[config.mk]
export PLATFORM = ihp-sg13g2
export DESIGN_NAME = option23_loader
export DESIGN_NICKNAME = d
export VERILOG_FILES = /design/src/rtl/option23_pkg.sv /design/src/rtl/option23_slot_tracker.sv /design/src/rtl/option23_loader.sv
export SDC_FILE = /design/constraint.sdc
export NUM_CORES = 1
export LEC_CHECK = 0
export ABC_AREA = 1
export BUFFER_PORTS_ARGS = -buffer_cell sg13g2_buf_2
export CAP_MARGIN = 20
export CORE_ASPECT_RATIO = 0.7
export CORE_MARGIN = 18
export CORE_UTILIZATION = 38
export DETAILED_ROUTE_END_ITERATION = 10
export GPL_ROUTABILITY_DRIVEN = 0
export PLACE_DENSITY = 0.54
export SLEW_MARGIN = 20
export SYNTH_ARGS = -nofsm -noshare
export SYNTH_HDL_FRONTEND = slang
export SYNTH_SLANG_ARGS = --single-unit
[constraint.sdc]
create_clock -name clk -period 3 [get_ports clk]
set_input_delay 0.6 -clock clk [delete_from_list [all_inputs] [get_ports clk]]
set_output_delay 0.6 -clock clk [all_outputs]
set_load 0.1 [all_outputs]
[src/rtl/option23_pkg.sv]
// Shared constants, FSM encoding and window arithmetic for the option23 loader.
// Combinational helpers only; no latency or backpressure of its own.
package option23_pkg;

    localparam int WORD_COUNT = 22;
    localparam int ADDR_W     = 5;

    typedef enum logic [1:0] {IDLE, WAIT, XFER, RESP} state_t;

    typedef struct packed {
        logic              write;
        logic [ADDR_W-1:0] addr;
        logic [7:0]        data;
        logic              err;
    } req_t;

    function automatic logic [ADDR_W-1:0] next_win(input logic [ADDR_W-1:0] w);
        return (w == ADDR_W'(WORD_COUNT - 1)) ? '0 : w + 1'b1;
    endfunction

endpackage

[src/rtl/option23_slot_tracker.sv]
// Mirrors the memory's 3-bit bit phase and its mod-WORD_COUNT word window.
// Free-running from reset; no backpressure.
module option23_slot_tracker
    import option23_pkg::*;
(
    input  logic              clk,
    input  logic              reset,
    output logic [2:0]        phase,
    output logic [ADDR_W-1:0] win,
    output logic              win_start
);

    logic [2:0]        phase_q, phase_d;
    logic [ADDR_W-1:0] win_q, win_d;

    always_comb begin
        phase_d = phase_q + 3'd1;
        win_d   = (phase_q == 3'd7) ? next_win(win_q) : win_q;
    end

    always_ff @(posedge clk) begin
        if (reset) begin
            phase_q <= '0;
            win_q   <= '0;
        end else begin
            phase_q <= phase_d;
            win_q   <= win_d;
        end
    end

    assign phase     = phase_q;
    assign win       = win_q;
    assign win_start = (phase_q == 3'd0);

endmodule

[src/rtl/option23_loader.sv]
// Byte read/write front-end serialising requests into the option23 rotating memory.
// Latency up to 8*WORD_COUNT+9 cycles; one request in flight, req_ready low while busy.
module option23_loader
    import option23_pkg::*;
(
    input  logic              clk,
    input  logic              reset,
    input  logic              req_valid,
    output logic              req_ready,
    input  logic              req_write,
    input  logic [ADDR_W-1:0] req_addr,
    input  logic [7:0]        req_data,
    output logic              rsp_valid,
    output logic              rsp_err,
    output logic [7:0]        rsp_data,
    output logic              mem_write,
    output logic              mem_din,
    input  logic [7:0]        mem_dout
);

    logic [2:0]        phase;
    logic [ADDR_W-1:0] win;
    logic              win_start;

    option23_slot_tracker u_slot (
        .clk       (clk),
        .reset     (reset),
        .phase     (phase),
        .win       (win),
        .win_start (win_start)
    );

    state_t      state_q, state_d;
    req_t        req_q, req_d;
    logic        mem_write_q, mem_write_d;
    logic        mem_din_q, mem_din_d;
    logic        rsp_valid_q, rsp_valid_d;
    logic        rsp_err_q, rsp_err_d;
    logic [7:0]  rsp_data_q, rsp_data_d;

    logic              sel_write;
    logic [ADDR_W-1:0] sel_addr;
    logic [7:0]        sel_data;
    logic              hit;
    logic [2:0]        nxt_phase;

    // A hit is the last cycle before the target window boundary: window A for
    // writes (serial outputs are registered), window A+1 for reads (capture).
    always_comb begin
        sel_write = (state_q == IDLE) ? req_write : req_q.write;
        sel_addr  = (state_q == IDLE) ? req_addr  : req_q.addr;
        sel_data  = (state_q == IDLE) ? req_data  : req_q.data;
        nxt_phase = phase + 3'd1;
        hit       = (phase == 3'd7) &&
                    (sel_write ? (next_win(win) == sel_addr) : (win == sel_addr));
    end

    always_comb begin
        state_d     = state_q;
        req_d       = req_q;
        mem_write_d = 1'b0;
        mem_din_d   = 1'b0;
        rsp_valid_d = 1'b0;
        rsp_err_d   = 1'b0;
        rsp_data_d  = rsp_data_q;

        case (state_q)
            IDLE: begin
                if (req_valid) begin
                    req_d = '{write: req_write, addr: req_addr, data: req_data, err: 1'b0};
                    if (req_addr >= ADDR_W'(WORD_COUNT)) begin
                        req_d.err   = 1'b1;
                        rsp_valid_d = 1'b1;
                        rsp_err_d   = 1'b1;
                        state_d     = RESP;
                    end else if (hit) begin
                        state_d     = sel_write ? XFER : RESP;
                        mem_write_d = sel_write;
                        mem_din_d   = sel_write & sel_data[0];
                    end else begin
                        state_d = WAIT;
                    end
                end
            end
            WAIT: begin
                if (hit) begin
                    state_d     = sel_write ? XFER : RESP;
                    mem_write_d = sel_write;
                    mem_din_d   = sel_write & sel_data[0];
                end
            end
            XFER: begin
                if (phase != 3'd7) begin
                    mem_write_d = 1'b1;
                    mem_din_d   = req_q.data[nxt_phase];
                end else begin
                    state_d = RESP;
                end
            end
            RESP: begin
                if (req_q.err) begin
                    state_d = IDLE;
                end else if (win_start) begin
                    rsp_valid_d = 1'b1;
                    if (!req_q.write) begin
                        rsp_data_d = mem_dout;
                    end
                    state_d = IDLE;
                end
            end
            default: state_d = IDLE;
        endcase
    end

    always_ff @(posedge clk) begin
        if (reset) begin
            state_q     <= IDLE;
            req_q       <= '0;
            mem_write_q <= 1'b0;
            mem_din_q   <= 1'b0;
            rsp_valid_q <= 1'b0;
            rsp_err_q   <= 1'b0;
            rsp_data_q  <= '0;
        end else begin
            state_q     <= state_d;
            req_q       <= req_d;
            mem_write_q <= mem_write_d;
            mem_din_q   <= mem_din_d;
            rsp_valid_q <= rsp_valid_d;
            rsp_err_q   <= rsp_err_d;
            rsp_data_q  <= rsp_data_d;
        end
    end

    assign req_ready = (state_q == IDLE);
    assign rsp_valid = rsp_valid_q;
    assign rsp_err   = rsp_err_q;
    assign rsp_data  = rsp_data_q;
    assign mem_write = mem_write_q;
    assign mem_din   = mem_din_q;

endmodule

==> results of run 1 <==
[per-stage QoR]
| step | worst slack [ns] | total power, mW | utilization, % | instances |
|---|---|---|---|---|
| after floorplan | 1.46 | 1.19 | - | 320 |
| after global placement | 1.23 | 1.29 | 46.9 | 362 |
| after detailed placement | 1.21 | 1.29 | 46.9 | 362 |
| after CTS | 1.31 | 1.52 | 48.5 | 374 |
| after global routing | 1.15 | 1.60 | 48.5 | 374 |
| final | 1.34 | 1.51 | 48.5 | 374 |
[power by group through the flow]
stage / registers [mW] / clock network, mW / logic, mW
6_report: 0.814 / 0.227 / 0.467
5_1_grt: 0.821 / 0.257 / 0.517
4_1_cts: 0.815 / 0.236 / 0.468
3_5_place_dp: 0.823 / 0 / 0.467
3_3_place_gp: 0.823 / 0 / 0.469
2_1_floorplan: 0.872 / 0 / 0.318
[path summary, 6_finish.rpt]
| path | slack [ns] | startpoint | cells past startpoint | end |
|---|---|---|---|---|
| setup reg to reg | 1.34 | state_q[0] | 17 | state_q[1] |
| setup / recovery | 1.34 | state_q[0] | 17 | state_q[1] |
| hold reg to reg | 0.29 | req_q[10] | 2 | req_q[10] |
| hold / removal | 0.29 | req_q[10] | 2 | req_q[10] |
[cell families after synthesis]
family	count (synthesis)	share of synthesized area [%]
other	1	0.189
DFF	37	47.3
xor gates and xnor gates	2	0.757
AOI/OAI and AO/OA	66	15.8
buffers and inverters	54	8.51
and+or+nand+nor	124	27.5
[layer usage]
layer	wire, um	vias to the layer above	part of all wire [%]	track usage, %
Metal3	3800	12	54	10.4
Metal5	0	-	0	0
Metal4	46	0	0.65	0
Metal1	-	1072	-	-
Metal2	3210	811	45	11.3
[cell usage after synthesis, types with 2 or more instances]
cell type / count
nand2b_1: 6
o21ai_1: 36
nor2b_2: 2
inv_1: 46
buf_1: 4
nor2b_1: 2
a21oi_1: 29
nand2_2: 12
xnor2_1: 2
nand3_1: 15
nor2_1: 25
dfrbpq_1: 37
nor2_2: 3
inv_2: 2
nor3_1: 4
nand2_1: 48
[state kept, by name, indices dropped and copies added, names as in the netlist]
signal	flops
req_q	15
rsp_data	8
u_slot.win	5
u_slot.phase	3
state_q	2
mem_din	1
mem_write	1
rsp_err	1
rsp_valid	1
[layout make-up]
class | instances | area share, %
Timing Repair Buffer | 48 | 9.04
Clock inverter | 3 | 0.355
Multi-Input combinational cell | 192 | 36.7
Sequential cell | 37 | 39.4
Clock buffer | 9 | 2.84
Tie cell | 37 | 5.84
Inverter | 48 | 5.76
[worst max-delay path: stages, from the launching register on]
cell and delay [ns]:
dfrbpq_1 0.24, nor2_2 0.13, buf_1 0.19, nand2b_2 0.08, nand2_2 0.08, buf_1 0.14, nand2_2 0.07, nand3_1 0.05
nand2_2 0.05, nor2b_2 0.06, nand2_2 0.05, nor2_2 0.06, nand2_2 0.10, nand2_1 0.06, nand2_2 0.05, nand2_2 0.04
nand2_2 0.04, nor2b_2 0.04
==> impl_metrics.ini, run 1 <==
[synth]
ys_types = 27
yosysTopAreaCell = dfrbpq_1
synth_cells = 284
netlist_area_um2 = 3840
ys.flop_type = dfrbpq_1
synthTopCellsByArea = dfrbpq_1 47%, nand2_1 9.1%, o21ai_1 8.5%
ys_seq_elements = 37
ys_seq_area_share_pct = 47.3
yosysTopAreaCellShare_pct = 47.3
ys_warn_count = 1
avgSynthCellArea_um2 = 13.5

[place]
numPortBuffers = 37
place_area_um2 = 4450
dp_hpwl_mm = 5.75

[detailed_routing]
first_iter_violations = 78
antenna_left = 0
drc = 0
dr.pass1.iters = 4
vias = 1895
post_drt_via_cell_ratio = 5.07
wl_per_cell_um = 18.9
finalWirelength_mm = 7.06

[clock_network]
cts.path.max_buffers = 2
cts_setup_buffers = 0
cts_hold_buffers = 0
cts_root_buf = buf_4
cts_tree = done
cts.htree.levels = 3
cts_resized = 0
clkSinkCount = 37
cts.clk_slew.worst_paths_ns = 0.04
cts_buffers = 9
insertion_delay_ns = 0.22

[floorplanning]
die_x_um = 156
initial_core_util_pct = 40.4
io_pins = 38
die_h_um = 120
coreArea_um2 = 9490
dieArea_um2 = 18700
tap_cells = 0
rows = 21

[worst_setup_path]
crit_type = reg -> reg
cp-end-kind = flip-flop
cp_max_fo = 8
cp_data_required_time_ns = 3.11
crit_path_start_kind = flip-flop
critPathArrivalTime_ns = 1.76

[power_and_ir_drop]
clkPwrFrac_pct = 15.1
power.leakage_nw = 315
power.share.sequential_pct = 54.0
p_per_area_nw_per_um2 = 328
swShare_pct = 30.9
peakVddDrop_uv = 4700
power_frac_comb_pct = 30.9
intPower_mw = 1.04
p_switching_mw = 0.466

[layout]
multiInputGateArea_um2 = 1690
regArea_um2 = 1810
mostFrequentLayoutCells = 49 x inv_1, 48 x nand2_1, 37 x buf_2, 37 x dfrbpq_1, 37 x tiehi
final_nets = 398
antenna_cells = 0
layout_commonest_cell = inv_1
nFillCells = 613
synthToLayoutAreaGrowth_pct = 19.9
design_area_um2 = 4600
drive_gt1_share_pct = 18.2

[global_route]
grt_pass1_wl_mm = 11.2
grt_max_degree = 9
grt.total_usage_pct = 5.41
grt_pass1_vias = 2007
overflow = 0
antenna_found_initial = 0

[sta]
worst_hold_slack_ns = 0.292
drv_fanout = 0
tns_ns = 0
max_slew_margin_pct = 88.0
timing.final.crit_share_pct = 55.3
setup_viol = 0
tightestPinTransition_ns = 0.301
slew_violations = 0
clock_skew_ns = 0.00474
rsz0062_at_grt = no
clock.fmax_mhz = 603
fin_crit_ns = 1.66
hold_violations = 0

[status]
outcome = finished, final reports clean

[run]
cap_violations = 0

[min_path]
hold_class = reg -> reg
(Power assumes the default switching activity.)
==> run 2: changes to the inputs <==
Settings changed: PLACE_DENSITY 0.54 to 0.56.
Clock period 3 ns to 1.4 ns, I/O delays scaled along.
==> run 2 against run 1 <==
Effect of this change:
- the flow now finishes with violations (negative setup slack)
- highest routed layer unchanged
- sequential share of layout area shrank 1.7 points
- worst setup slack worse by 1.4 ns
- clock skew decreased by 0.0011 ns
- via count rose by 2.7%
- count of clock-buffer cells in the layout unchanged
- largest cell class unchanged
- die area stayed put
- largest power group unchanged
- fmax rose by 17%
- critical path type unchanged
- hold slack got worse by 0.081 ns
- critical path depth fell by 4
- global-route usage up 0.16 points
==> impl_metrics.ini, run 2 (synthesis gave the netlist of run 1 again) <==
[power_and_ir_drop]
power.share.sequential_pct = 52.0
power.leakage_nw = 305
p_switching_mw = 1.02
p_per_area_nw_per_um2 = 691
clkPwrFrac_pct = 14.6
swShare_pct = 30.5
intPower_mw = 2.31
peakVddDrop_uv = 7780
power_frac_comb_pct = 33.4

[status]
outcome = complete, but fails checks
violations = negative setup slack

[layout]
layout_commonest_cell = inv_1
final_nets = 419
mostFrequentLayoutCells = 49 x inv_1, 43 x nand2_1, 39 x buf_2, 37 x tiehi, 36 x o21ai_1
fin_util_pct = 50.8
top_register = req_q
antenna_cells = 0
synthToLayoutAreaGrowth_pct = 25.7
drive_gt1_share_pct = 20.8
largest_reg_flops = 15

[floorplanning]
io_pins = 38
die_x_um = 156
tap_cells = 0
initial_core_util_pct = 40.4
die_h_um = 120
rows = 21
coreArea_um2 = 9490
dieArea_um2 = 18700

[sta]
tightestPinTransition_ns = 0.302
timing.final.crit_share_pct = 101
slew_violations = 0
rsz0062_at_grt = yes
drv_fanout = 0
clock.fmax_mhz = 706
worst_hold_slack_ns = 0.211
fin_crit_ns = 1.42
hold_violations = 0
fin_ws_ns = -0.0168
clock_skew_ns = 0.00369
setup_viol = 1
max_slew_margin_pct = 88.0

[detailed_routing]
finalWirelength_mm = 7.03
post_drt_via_cell_ratio = 4.93
drc = 0
wl_per_cell_um = 17.8
dr.pass1.iters = 4
vias = 1946
first_iter_violations = 54
antenna_left = 0

[clock_network]
cts.clk_slew.worst_paths_ns = 0.04
cts_root_buf = buf_4
cts_tree = done
clkSinkCount = 37
cts_buffers = 9
cts.htree.levels = 3
cts.path.max_buffers = 2
insertion_delay_ns = 0.23
cts_hold_buffers = 0

[global_route]
grt_pass1_wl_mm = 11.6
grt_pass1_vias = 2071
antenna_found_initial = 0
grt.total_usage_pct = 5.57
grt_max_degree = 9
overflow = 0

[worst_setup_path]
reg2reg_slack_ns = -0.02
cp_data_required_time_ns = 1.50
slowest_stage = dfrbpq_2
crit_path_start_kind = flip-flop
critPathTopFamily = simple AND/OR/NAND/NOR gates
cp-end-kind = flip-flop
rr_startpoint = state_q[1]
crit_path_cell_trace = nor2_2, buf_2, nand2_2, o21ai_1, nand2b_1, nor2b_2, nand2_2, nor2_2, nand2_2, buf_1, nor2_2, nand2b_1, a21oi_2
path_buf_inv = 2
worst-r2r-cell-count = 13
crit_type = reg -> reg
crit_path_max_incr_delay_ns = 0.20
cp_max_fo = 5
r2r_end = mem_write
critPathArrivalTime_ns = 1.52

[place]
numPortBuffers = 37
dp_hpwl_mm = 5.64

[min_path]
min_to = rsp_data[4]
worstHoldStart = mem_dout[4]
holdPathStages = 3
hold_class = in -> reg

[run]
cap_violations = 0
-- run 2: changes by cell type in the layout (fill, tap and decap cells not counted), sizes merged --
cell	delta
buf	+21
-- run 2: worst max path at each step --
stage	to	slack [ns]	cells past startpoint	start
detailed placement	mem_write	-0.02	12	state_q[1]
CTS	mem_write	0.008	12	state_q[1]
floorplan	state_q[1]	0.12	14	state_q[0]
global placement	mem_write	-0.001	14	u_slot.win[1]
finish	mem_write	-0.02	13	state_q[1]
global route	mem_write	-0.17	15	u_slot.win[0]
-- run 2: timing repair --
action,CTS,global route
resized for setup,3,9
pin swaps,1,4
setup buffers,3,3
setup endpoints to repair,3,4
-- run 2: metal layers --
layer,vias up,track usage (%),wire [um]
Metal1,1114,-,-
Metal2,813,12.3,3490
Metal3,19,10.2,3440
Metal4,0,0,89
Metal5,-,0,0
-- run 2: power by group through the flow --
| stage | sequential [mW] | clock, mW | combinational [mW] |
|---|---|---|---|
| final | 1.73 | 0.486 | 1.11 |
| after global routing | 1.75 | 0.563 | 1.24 |
| after CTS | 1.73 | 0.511 | 1.10 |
| after detailed placement | 1.75 | 0 | 1.07 |
| after global placement | 1.75 | 0 | 1.07 |
| after floorplan | 1.87 | 0 | 0.682 |
-- run 2: layout make-up --
type                            count  area, um2
Fill cell                         600       4670
Sequential cell                    37       1820
Multi-Input combinational cell    192       1720
Timing Repair Buffer               69        604
Tie cell                           37        269
Inverter                           48        265
Clock buffer                        9        131
Clock inverter                      3       16.3
-- run 2: worst reg2reg max path: stages, from the launching register on --
cell and delay, ns:
dfrbpq_2 0.20, nor2_2 0.14, buf_2 0.14, nand2_2 0.04, o21ai_1 0.06, nand2b_1 0.10, nor2b_2 0.10, nand2_2 0.05
nor2_2 0.06, nand2_2 0.09, buf_1 0.09, nor2_2 0.06, nand2b_1 0.08, a21oi_2 0.08
-- run 2: metrics by stage --
step	cells	setup TNS [ns]	setup slack, ns	cell area, um2	power (mW)
floorplan	320	0	0.123	4100	2.55
global placement	377	-0.00126	-0.00126	4590	2.82
detailed placement	377	-0.0220	-0.0220	4590	2.82
CTS	392	0	0.00764	4770	3.34
global route	395	-0.630	-0.174	4820	3.55
finish	395	-0.0168	-0.0168	4820	3.33
==> run 3: changes to the inputs <==
Settings changed: ABC_AREA 1 to 0, SETUP_SLACK_MARGIN set to 0.15.
==> run 3 against run 2 <==
Effect of this change:
- via count rose by 3.0%
- first-iteration DRC count rose by 20%
- non-clock buffer count rose by 6
- critical path depth fell by 4
- sequential power fell by 13%
- register-to-register slack improved by 0.07 ns
- count of clock-buffer cells in the layout did not move
- wire length rose by 10%
- cell area rose by 1.5%
- worst setup slack improved by 0.070 ns
- the run now ends clean
- hold slack improved by 0.0066 ns
==> impl_metrics.ini, run 3 <==
[status]
outcome = finished, final reports clean

[detailed_routing]
dr.pass1.iters = 4
finalWirelength_mm = 7.76
wl_per_cell_um = 20.5
first_iter_violations = 65
vias = 2005
post_drt_via_cell_ratio = 5.30
drc = 0
antenna_left = 0

[worst_setup_path]
worst-r2r-cell-count = 9
crit_type = reg -> reg
cp_max_fo = 5
crit_path_max_incr_delay_ns = 0.21
crit_path_cell_trace = or2_2, inv_16, mux2_2, a22oi_1, a21o_1, buf_1, buf_1, and4_1, a21oi_1
reg2reg_slack_ns = 0.05
rr_startpoint = state_q[1]
path_common_cell = buf_1
critPathTopFamily = simple AND/OR/NAND/NOR gates
critPathArrivalTime_ns = 1.46
slowest_stage = or2_2
path_buf_inv = 3
cp-end-kind = flip-flop
crit_path_start_kind = flip-flop
r2r_end = state_q[0]
cp_data_required_time_ns = 1.51

[global_route]
overflow = 0
grt_max_degree = 9
antenna_found_initial = 0
grt.total_usage_pct = 5.63
grtUsagemetal3_pct = 9.83
grt_pass1_wl_mm = 12.1
grt_pass1_vias = 2102
top_usage_layer = Metal2
global_route.usage.metal4_pct = 0
metal2_usage_pct = 13.0

[sta]
drv_fanout = 0
setup_viol = 0
clock_skew_ns = 0.00478
timing.final.crit_share_pct = 96.2
fin_ws_ns = 0.0532
tightestPinTransition_ns = 0.238
rsz0062_at_grt = yes
max_slew_margin_pct = 90.5
clock.fmax_mhz = 743
hold_violations = 0
tns_ns = 0
slew_violations = 0
fin_crit_ns = 1.35

[min_path]
holdPathStages = 3
min_to = req_q[2]
hold_class = in -> reg
worstHoldStart = req_data[1]

[place]
numPortBuffers = 37
pre_cts_ws_ns = 0.0314
place_area_um2 = 4640
dp_hpwl_mm = 6.08

[layout]
design_area_um2 = 4900
mostFrequentLayoutCells = 50 x nand2_1, 46 x buf_2, 37 x dfrbpq_1, 37 x tiehi, 35 x a21oi_1
antenna_cells = 0
fin_util_pct = 48.3
drive_gt1_share_pct = 17.2
layout_commonest_cell = nand2_1
final_nets = 402
synthToLayoutAreaGrowth_pct = 23.3
top_register = req_q
largest_reg_flops = 15

[clock_network]
cts_buffers = 9
cts_hold_buffers = 0
cts.htree.levels = 3
cts_root_buf = buf_4
cts.path.max_buffers = 2
clkSinkCount = 37
cts_tree = done
cts.clk_slew.worst_paths_ns = 0.04
insertion_delay_ns = 0.23

[power_and_ir_drop]
power.leakage_nw = 339
peakVddDrop_uv = 10900
p_per_area_nw_per_um2 = 467
power_mw = 2.29

[synth]
synth_cells = 271
ys_types = 29
ys_seq_area_share_pct = 45.6
yosysTopAreaCell = dfrbpq_1
yosysTopAreaCellShare_pct = 45.6
synthTopCellsByArea = dfrbpq_1 46%, nand2_1 9.1%, a21oi_1 8.0%
ys_seq_elements = 37
yosysMostFrequentCell = nand2_1
ys_warn_count = 1
avgSynthCellArea_um2 = 14.7
synth_common_cells = 50 x nand2_1, 37 x dfrbpq_1, 35 x a21oi_1, 28 x o21ai_1, 16 x nor2_1
netlist_area_um2 = 3970
ys.flop_type = dfrbpq_1

[floorplanning]
die_x_um = 158
initial_core_util_pct = 39.2
rows = 22
io_pins = 38
dieArea_um2 = 19200
die_h_um = 122
coreArea_um2 = 10100
tap_cells = 0

[run]
cap_violations = 0
run 3: cell types whose count changed after synthesis, moves of 7 or more:
cell	change
nand4_1	+7
nand2b_1	+9
o21ai_1	-8
nor2_1	-9
nand2_2	-12
inv_1	-36
nand3_1	-11
buf_1	+8
run 3: cell families (layout without fill, tap and decap cells):
family	count (synthesis)	after routing	share of synthesized area, %
and+or+nand+nor	122	122	25.8
muxes	8	8	3.75
AOI/OAI and AO/OA	71	71	16.7
other	1	37	0.183
buffers and inverters	27	98	6.08
xor gates and xnor gates	5	5	1.83
DFF	37	37	45.6
run 3: area by class of cell:
| type | instances | area [um2] |
|---|---|---|
| clock buffer | 9 | 131 |
| clock inverter | 3 | 16.3 |
| fill | 647 | 5240 |
| inverter | 11 | 88.9 |
| multi-input combinational | 206 | 1930 |
| sequential | 37 | 1810 |
| tie | 37 | 269 |
| timing repair buffer | 75 | 651 |
run 3: routing by layer:
| layer | share of wire, % | routed length [um] | vias to the layer above |
|---|---|---|---|
| Metal1 | - | - | 1124 |
| Metal5 | 0 | 0 | - |
| Metal3 | 47 | 3620 | 18 |
| Metal4 | 0.84 | 65 | 0 |
| Metal2 | 52 | 4070 | 863 |
run 3: worst reg2reg max path: stages, from the launching register on:
cell	delay, ns
dfrbpq_1	0.19
or2_2	0.21
inv_16	0.04
mux2_2	0.20
a22oi_1	0.12
a21o_1	0.14
buf_1	0.07
buf_1	0.06
and4_1	0.14
a21oi_1	0.06
run 3: report_power, final:
group | total, mW | switching (mW) | internal, mW
sequential | 1.50 | 0.0182 | 1.48
combinational | 0.298 | 0.176 | 0.122
clock | 0.491 | 0.249 | 0.242
total | 2.29 | 0.443 | 1.84
run 3: worst max path at each step:
stage                  to  slack (ns)        from  depth (start not counted)
2_1_floorplan     mem_din        0.07  state_q[1]                          9
3_3_place_gp    mem_write        0.04  state_q[1]                          7
3_5_place_dp    mem_write        0.03  state_q[1]                          7
4_1_cts         mem_write        0.11  state_q[1]                          8
5_1_grt         mem_write       -0.06  state_q[1]                          9
6_report       state_q[0]        0.05  state_q[1]                          9
run 3: stage by stage:
| stage | hold slack, ns | instances |
|---|---|---|
| 5_1_grt | 0.196 | 378 |
| 3_5_place_dp | 0.291 | 357 |
| 2_1_floorplan | 0.275 | 307 |
| 4_1_cts | 0.212 | 373 |
| 6_report | 0.217 | 378 |
| 3_3_place_gp | 0.287 | 357 |
run 3: repair_timing:
action                     CTS  global route
setup buffers                4             5
pin swaps                    8             2
setup endpoints to repair   13            19
resized for setup            4             8
